`config.mk`:
```
export PLATFORM = asap7
export DESIGN_NAME = mem_port_arbiter
export DESIGN_NICKNAME = d
export VERILOG_FILES = /design/src/rtl/mem_port_arbiter.sv
export SDC_FILE = /design/constraint.sdc
export NUM_CORES = 1
export LEC_CHECK = 0
export ABC_AREA = 1
export BUFFER_PORTS_ARGS = -buffer_cell BUFx2_ASAP7_75t_R
export CAP_MARGIN = 10
export CORE_MARGIN = 2
export CORE_UTILIZATION = 55
export CORNER = BC
export CTS_BUF_LIST = BUFx4_ASAP7_75t_R BUFx8_ASAP7_75t_R BUFx16f_ASAP7_75t_R
export DETAILED_ROUTE_END_ITERATION = 12
export GPL_TIMING_DRIVEN = 0
export PLACE_DENSITY = 0.88
export SLEW_MARGIN = 10
export SYNTH_ARGS = -nofsm -noshare
export SYNTH_HDL_FRONTEND = slang
export SYNTH_SLANG_ARGS = --single-unit
```
`constraint.sdc`:
```
# times in ps, capacitances in fF
create_clock -name clk -period 470 [get_ports clk]
set_clock_uncertainty 15 [all_clocks]
set_input_delay 47 -clock clk [delete_from_list [all_inputs] [get_ports clk]]
set_output_delay 47 -clock clk [all_outputs]
set_load 5 [all_outputs]
```
`src/rtl/mem_port_arbiter.sv`:
```
// rtl/mem_port_arbiter.sv - two-requester arbiter for the single-ported data memory
// IF and D-cache paths alternate under contention; each access holds the memory for MEM_LATENCY cycles.
module mem_port_arbiter #(
  parameter int MEM_LATENCY = 4,
  parameter int CNT_W       = $clog2(MEM_LATENCY + 1)
) (
  input  logic                clk,
  input  logic                rst_b,
  input  logic                if_req,
  input  logic [31:0]         if_addr,
  output logic                if_gnt,
  output logic                if_done,
  output logic [31:0]         if_rdata,
  input  logic                d_req,
  input  logic                d_we,
  input  logic [31:0]         d_addr,
  input  logic [31:0]         d_wdata,
  output logic                d_gnt,
  output logic                d_done,
  output logic [31:0]         d_rdata,
  output logic [31:0]         mem_addr,
  output logic [0:3][7:0]     mem_data_in,
  input  logic [0:3][7:0]     mem_data_out,
  output logic                mem_write_en,
  output logic                busy
);

  typedef enum logic [1:0] {IDLE, ACCESS, DONE} state_t;

  localparam logic OWN_IF = 1'b0;
  localparam logic OWN_D  = 1'b1;

  state_t           state;
  logic [CNT_W-1:0] cnt;
  logic             owner;
  logic             last_owner;
  logic [31:0]      addr_q;
  logic [31:0]      wdata_q;
  logic             we_q;

  logic             pick_d;
  logic             pick_if;
  logic             idle_gnt;
  logic             last_beat;
  logic [31:0]      mem_rd;

  // D wins unless IF is also asking and D had the previous grant.
  assign pick_d    = d_req && (!if_req || (last_owner == OWN_IF));
  assign pick_if   = if_req && !pick_d;
  // Grants are Mealy; gating with reset keeps them low while reset is held.
  assign idle_gnt  = !rst_b && (state == IDLE);
  assign if_gnt    = idle_gnt && pick_if;
  assign d_gnt     = idle_gnt && pick_d;
  assign last_beat = (cnt == CNT_W'(MEM_LATENCY - 1));
  assign busy      = (state != IDLE);

  assign mem_addr    = addr_q;
  assign mem_data_in = {wdata_q[7:0], wdata_q[15:8], wdata_q[23:16], wdata_q[31:24]};
  assign mem_rd      = {mem_data_out[3], mem_data_out[2], mem_data_out[1], mem_data_out[0]};

  always_ff @(posedge clk or posedge rst_b) begin
    if (rst_b) begin
      state        <= IDLE;
      cnt          <= '0;
      owner        <= OWN_IF;
      last_owner   <= OWN_IF;
      addr_q       <= '0;
      wdata_q      <= '0;
      we_q         <= 1'b0;
      if_rdata     <= '0;
      d_rdata      <= '0;
      if_done      <= 1'b0;
      d_done       <= 1'b0;
      mem_write_en <= 1'b0;
    end else begin
      case (state)
        IDLE: begin
          if (if_req || d_req) begin
            state      <= ACCESS;
            cnt        <= '0;
            owner      <= pick_d;
            last_owner <= pick_d;
            if (pick_d) begin
              addr_q       <= d_addr;
              wdata_q      <= d_wdata;
              we_q         <= d_we;
              mem_write_en <= d_we;
            end else begin
              addr_q       <= if_addr;
              wdata_q      <= '0;
              we_q         <= 1'b0;
              mem_write_en <= 1'b0;
            end
          end
        end
        ACCESS: begin
          cnt <= cnt + CNT_W'(1);
          if (last_beat) begin
            state        <= DONE;
            mem_write_en <= 1'b0;
            if_done      <= (owner == OWN_IF);
            d_done       <= (owner == OWN_D);
            // Writes leave the read-data registers untouched.
            if (!we_q) begin
              if (owner == OWN_D) d_rdata  <= mem_rd;
              else                if_rdata <= mem_rd;
            end
          end
        end
        DONE: begin
          state   <= IDLE;
          if_done <= 1'b0;
          d_done  <= 1'b0;
        end
        default: begin
          state        <= IDLE;
          if_done      <= 1'b0;
          d_done       <= 1'b0;
          mem_write_en <= 1'b0;
        end
      endcase
    end
  end

endmodule

```
[After elaboration in Yosys (flattened, before gate mapping)]
Index checks and enable logic that the tools add are counted.
Storage, ports and cells
  logic and storage cells: 56
  register bits: 138
  input bits: 133
Cells by class
  bitwise gates (word level): 4
  multiplexer cells: 15
  eq/ne operators: 5
  reductions and logical operators: 20
  $add $sub $neg: 1
Operator list (count)
  $mux 32: 2
  $reduce_and 2->1: 4
  $reduce_and 4->1: 2
  $pmux 3 s2: 1
  $logic_and 1x1->1: 5
  $mux 1: 5
  $mux 2: 2
  $not 1->1: 4
  $pmux 1 s2: 2
  $pmux 2 s2: 1
  $reduce_bool 2->1: 2
  $add 3x1->3 const B: 1
  $eq 3x2->1 const B: 1
  $logic_not 1->1: 3
  $mux 3: 1
  $pmux 1 s3: 1
  $reduce_and 3->1: 1
  $eq 2x1->1 const B: 1
  $eq 2x2->1 const B: 1
  $logic_not 2->1: 1
  $logic_or 1x1->1: 2
  $ne 2x1->1 const B: 1
  $ne 2x2->1 const B: 1

[Longest topological paths before layout]
Gate-level depths: netlist of the first run.
  depth in word-level cells: 6
  mapped depth: 7
  gate-level depth less buffers: 6

[Worst setup path after synthesis of the first run]
OpenSTA, ideal clock, no wires.
  path type: reg2out
  start: register last_owner
  end: output port if_gnt
  stages on the path, launching flop included: 6
  setup slack: 239.5 ps
  arrival time: 168.5 ps
  data required time: 408.0 ps
  path through: DFFASRHQNx1 OA21x2 BUFx3 INVx2 BUFx3 AND3x1
On the way
  cells in the longest elaborated chain, start to end: 6
Ends and longest elaborated chain
  start: declaration: line 36  | logic last_owner;
  start signal: assignment: line 82  | last_owner <= pick_d;
  $not 1->1 (no line)
  $logic_or 1x1->1: line 48  | assign pick_d = d_req && (!if_req || (last_owner == OWN_IF));
  $logic_and 1x1->1: line 48
  $logic_not 1->1: line 49  | assign pick_if = if_req && !pick_d;
  $logic_and 1x1->1: line 49
  $logic_and 1x1->1: line 52  | assign if_gnt = idle_gnt && pick_if;
  end: declaration: line 11  | output logic if_gnt,
Every way passes these cells.

[Final worst setup path of the first run]
Same ends and word-level chain as after synthesis.

==> impl_metrics.tcl, run 1 <==
set metrics [dict create \
    status "finished, final reports clean" \
    r2r_slack_ps 224 \
    die_h_um 18.3 \
    pin_count 267 \
    syn_area_per_cell_um2 0.144 \
    num-nets-final 1796 \
    crit_path_end_kind "primary output" \
    drt-total-wl_um 4470 \
    crit_path_start_kind "flop" \
    power_mw 3.54 \
    antenna_left 0 \
    ys_ff_latch 138 \
    crit_family "buffers and inverters" \
    setup_viol 0 \
    crit_type "flop to primary output" \
    crit_path_cell_trace "OA21x2 -> BUFx3 -> INVx2 -> BUFx3 -> AND3x1 -> BUFx2" \
    core_area_um2 200 \
    power.density_mw_per_mm2 19400 \
    max_stage_delay_ps 56 \
    hold_path.class "input port to flop" \
    cts_setup_buffers 0 \
    wl_m3_um 2350 \
    rsz0062_at_grt "no" \
    vias 11700 \
    first_global_vias 9882 \
    crit_fanout 10 \
    yosysWarnings 1 \
    clkSlewWorstSetupHoldPaths_ps 11 \
    gp_congestion 0.564 \
    cts_buffers 17 \
    cts.sinks 138 \
    m2_length_um 1160 \
    crit_top_cell "BUFx3" \
    hold_viol_final 0 \
    n_antenna_cell 0 \
    grt_max_degree 54 \
    synthToLayoutAreaGrowth_pct 61.1 \
    layout-drive-gt1-share_pct 48.9 \
    netlist_top_cells_area "DFFASRHQNx1 (46%), OAI21x1 (11%), NOR3x1 (9.1%)" \
    die_area_um2 336 \
    highest_layer "M7" \
    synth_top_flop_cell "DFFASRHQNx1" \
    async_flop_share_pct 100 \
    grt_pass1_wl_um 5480 \
    drt_first_pass_iters 4 \
    dr_wl_m4_um 613 \
    tritoncts "built" \
    grt_overflow_total 0 \
    slew_headroom_pct 64.8 \
    syn_area_um2 113 \
    maxCapViolCount 0 \
    ctsResizeCount 0 \
    viasPerCell 6.55 \
    grt_usage_pct 12.8 \
    p_leak_nw 89.0 \
    crit_slowest_cell "DFFASRHQNx1" \
    timing.final.crit_period_ps 340 \
    start_util_pct 56.5 \
    period_share_pct 72.3 \
    cts_max_level 4 \
    hpwl_um 2190 \
    placementRows 52 \
    worstSkewPairLatency_ps 77 \
    peakVddDrop_mv 6.49 \
    io_buffers 266 \
    cp.required_ps 408 \
    wl_per_cell_um 2.51 \
    synth_top_area_cell "DFFASRHQNx1" \
    critPathBufInv 4 \
    fmax_mhz 2940 \
    cp.arrival_ps 278 \
    die_width_um 18.3 \
    slew_violations 0 \
    cts-root-buf "BUFx4" \
    tightest_slew_ps 113 \
    synthCells 784 \
    setup_tns_ps 0 \
    synth_seq_area_share_pct 46.2 \
    synth_top_area_share_pct 46.2 \
    max-clock-path-buffers 2 \
    post-route-drc-count 0 \
    drtIter0Drc 162 \
    hold_buffers 266 \
    ys_types 22 \
]
state kept, by name, indices dropped and copies added (netlist names):
name and cells:
d_rdata 32, if_rdata 32, mem_addr 32, wdata_q 32, cnt 3, state 2, d_done 1, if_done 1
last_owner 1, mem_write_en 1, we_q 1
stage by stage:
step	instance area, µm²	setup slack (ps)	util [%]	cells	hold slack [ps]
finish	182	130	91.0	1780	5.64
CTS	168	137	84.1	1591	-30.6
global route	182	125	91.0	1780	2.60
global placement	142	63.4	70.7	1291	23.1
detailed placement	142	214	71.0	1293	24.2
floorplan	119	150	-	921	22.0
area by class of cell:
type,count,area [µm²]
plain buffers,45,5.54
inverters,178,7.89
clock inverters,13,1.39
multi-input cells,422,47.4
repair buffers,723,53.2
flip-flops and latches,138,52.3
tie cells,138,6.04
fillers,559,18.0
clock buffers,19,5.44
well taps,104,3.03
layer usage:
layer / track usage (%) / vias to the layer above
M7: 0 / -
M6: 0 / 2
M3: 27.7 / 1314
M2: 23.4 / 6075
M1: - / 3999
M5: 5.54 / 2
M4: 6.01 / 271
cells in the mapped netlist, types with 2 or more instances:
cell / instances
BUFx5: 4
BUFx6f: 10
NOR2x1: 101
INVx2: 5
OA21x2: 3
OAI21x1: 103
DFFASRHQNx1: 138
BUFx3: 15
NOR2x2: 4
BUFx12f: 6
AO21x1: 2
INVx1: 173
NAND2x2: 5
NAND2x1: 70
AOI21x1: 66
NOR3x1: 64
BUFx2: 10
worst min-delay path: stages:
cell and delay [ps]:
BUFx2 10, BUFx2 12, BUFx2 13, OAI21x1 9, OAI21x1 7, BUFx2 13
final timing paths:
path / startpoint / to / cells past startpoint
worst max-delay path: last_owner$_DFFE_PP0P_ / if_gnt / 6
worst max register to register: last_owner$_DFFE_PP0P_ / mem_addr[5]$_DFFE_PP0P_ / 8
worst min-delay path: if_addr[18] / mem_addr[18]$_DFFE_PP0P_ / 6
worst min register to register: if_done$_DFFE_PP0P_ / if_done$_DFFE_PP0P_ / 1
max in group asynchronous: rst_b / mem_addr[14]$_DFFE_PP0P_ / 6
min in group asynchronous: rst_b / wdata_q[27]$_DFFE_PP0P_ / 5
layout by cell type (no fill, tap or decap), types with 5 or more instances in the layout:
cell type      n
AOI21x1       66
BUFx12f        6
BUFx16f       18
BUFx2        731
BUFx3         15
BUFx6f        10
DFFASRHQNx1  138
INVx1        172
INVx2          7
INVx4          5
NAND2x1       70
NAND2x2        5
NOR2x1       101
NOR3x1        64
OAI21x1      103
TIEHIx1      138
power by group:
part / switching, mW / internal [mW]
clock network: 0.234 / 0.359
logic: 1.35 / 0.730
registers: 0.0977 / 0.764
logic make-up after synthesis:
family,synth area share [%]
compound gates,17.9
simple gates,24.0
buf+inv,11.8
flops,46.2
other cells,0.0387
(Power assumes the default switching activity.)
==> inputs of run 2 (changes only) <==
CORE_UTILIZATION = 48   (was 55)
PLACE_DENSITY = 0.82   (was 0.88)
clock period = 310 ps   (was 470 ps; I/O delays follow)
==> run 2 against run 1 <==
  * The flow now finishes with violations (negative hold slack)
  * Design area up 6.0%
  * Non-clock buffer count up 138
  * Clock-buffer cell count decreased by 1
  * Via count grew 4.0%
  * Combinational power rose by 65%
  * Total power increased by 60%
  * Global-route usage down 1.5 points
  * Utilization fell by 7.5 points
==> impl_metrics.tcl, run 2 (same netlist as run 1, synthesis figures left out) <==
set metrics [dict create \
    status "finished with violations" \
    violations "negative hold slack" \
    pin_count 267 \
    cp.arrival_ps 256 \
    final_cell_mix "BUFx2 (868), INVx1 (172), DFFASRHQNx1 (138), TIEHIx1 (138), OAI21x1 (103)" \
    crit_path_end_kind "primary output" \
    crit_fanout 15 \
    max-clock-path-buffers 2 \
    wl_m3_um 2300 \
    crit_path_start_kind "flop" \
    slew_violations 0 \
    rsz0062_at_grt "no" \
    n_antenna_cell 0 \
    die_h_um 19.4 \
    grt_max_degree 58 \
    cp.required_ps 264 \
    fmax_mhz 3310 \
    peakVddDrop_mv 11.9 \
    post-route-drc-count 0 \
    drt_first_pass_iters 4 \
    hpwl_um 2240 \
    slew_headroom_pct 69.9 \
    synthToLayoutAreaGrowth_pct 70.7 \
    grt_usage_pct 11.3 \
    final_util_pct 83.6 \
    power.density_mw_per_mm2 29300 \
    hold_ws_ps -5.76 \
    die_width_um 19.4 \
    drt-total-wl_um 4560 \
    crit_slowest_cell "DFFASRHQNx1" \
    cts_buffers 17 \
    tritoncts "built" \
    layout-drive-gt1-share_pct 52.8 \
    cts.sinks 138 \
    maxCapViolCount 0 \
    wl_per_cell_um 2.37 \
    max_stage_delay_ps 45 \
    start_util_pct 49.0 \
    timing.final.crit_period_ps 302 \
    p_leak_nw 96.5 \
    tightest_slew_ps 96.3 \
    placementRows 56 \
    preCtsSetupSlack_ps 74.0 \
    worstSkewPairLatency_ps 78 \
    die_area_um2 374 \
    setup_tns_ps 0 \
    drtIter0Drc 230 \
    hold_path.class "input port to flop" \
    final_common_cell "BUFx2" \
    first_global_vias 9623 \
    vias 12100 \
    grt_pass1_wl_um 5260 \
    core_area_um2 231 \
    setup_viol 0 \
    cts_max_level 4 \
    crit_path_cell_trace "OA21x2 -> BUFx3 -> INVx2 -> AND3x1 -> BUFx2" \
    antenna_left 0 \
    cts-root-buf "BUFx4" \
    gp_congestion 0.568 \
    period_share_pct 97.5 \
    dr_wl_m4_um 686 \
    clkSlewWorstSetupHoldPaths_ps 11 \
    hold_viol_final 25 \
    m2_length_um 1240 \
    viasPerCell 6.30 \
    timing.final.ws_setup_ps 7.74 \
    ctsResizeCount 0 \
    grt_overflow_total 0 \
    n_fill_cell 776 \
    crit_type "flop to primary output" \
    num-nets-final 1934 \
    io_buffers 266 \
]
-- run 2: final cells by class --
| type | count | area, µm² | area share (%) |
|---|---|---|---|
| tie | 138 | 6.04 | 3.13 |
| sequential | 138 | 52.3 | 27.1 |
| buffer | 44 | 5.45 | 2.82 |
| clock buffer | 18 | 5.41 | 2.80 |
| clock inverter | 14 | 1.75 | 0.906 |
| inverter | 178 | 7.89 | 4.09 |
| multi-input combinational | 422 | 47.4 | 24.5 |
| timing repair buffer | 862 | 63.6 | 32.9 |
| tap | 112 | 3.27 | 1.69 |
-- run 2: through the flow --
stage / cell area [µm²] / power (mW) / std cells / hold slack (ps)
after CTS: 170 / 5.18 / 1605 / -46.7
final: 193 / 5.65 / 1926 / -5.76
after global placement: 142 / 4.00 / 1299 / 23.2
after detailed placement: 143 / 4.02 / 1302 / 23.7
after global routing: 193 / 5.79 / 1926 / -5.66
after floorplan: 119 / 3.40 / 921 / 16.7
-- run 2: worst paths after layout --
kind,startpoint,to,slack (ps),cells after the start
max in group asynchronous,rst_b,if_rdata[9]$_DFFE_PP0P_,174,10
min reg2reg,if_done$_DFFE_PP0P_,if_done$_DFFE_PP0P_,24,1
max,last_owner$_DFFE_PP0P_,if_gnt,8,5
min,d_wdata[1],wdata_q[1]$_DFFE_PP0P_,-6,7
max reg2reg,last_owner$_DFFE_PP0P_,mem_addr[9]$_DFFE_PP0P_,52,9
min in group asynchronous,rst_b,mem_addr[11]$_DFFE_PP0P_,15,8
-- run 2: what timing repair did --
action / 4_1_cts / 5_1_grt
setup endpoints to repair: 1 / 1
hold buffers: 270 / 322
setup buffers: 1 / 0
hold endpoints to repair: 187 / 132
-- run 2: worst max-delay path: cells and delay by family, from the launching register on --
family / cells / cell delay [ps]
compound gates: 1 / 21
buf+inv: 3 / 76
flops: 1 / 45
simple gates: 1 / 28
-- run 2: layer usage --
layer | part of all wire, % | GRT usage [%]
M4 | 15 | 6.33
M6 | 0.18 | 0
M3 | 50 | 23.0
M7 | 0.31 | 0
M5 | 6.9 | 4.45
M2 | 27 | 21.6
-- run 2: where the power goes --
group          internal [mW]  switching [mW]  total (mW)
registers               1.16           0.140        1.30
logic                   1.32            2.12        3.44
clock network          0.551           0.361       0.912
total                   3.03            2.62        5.65
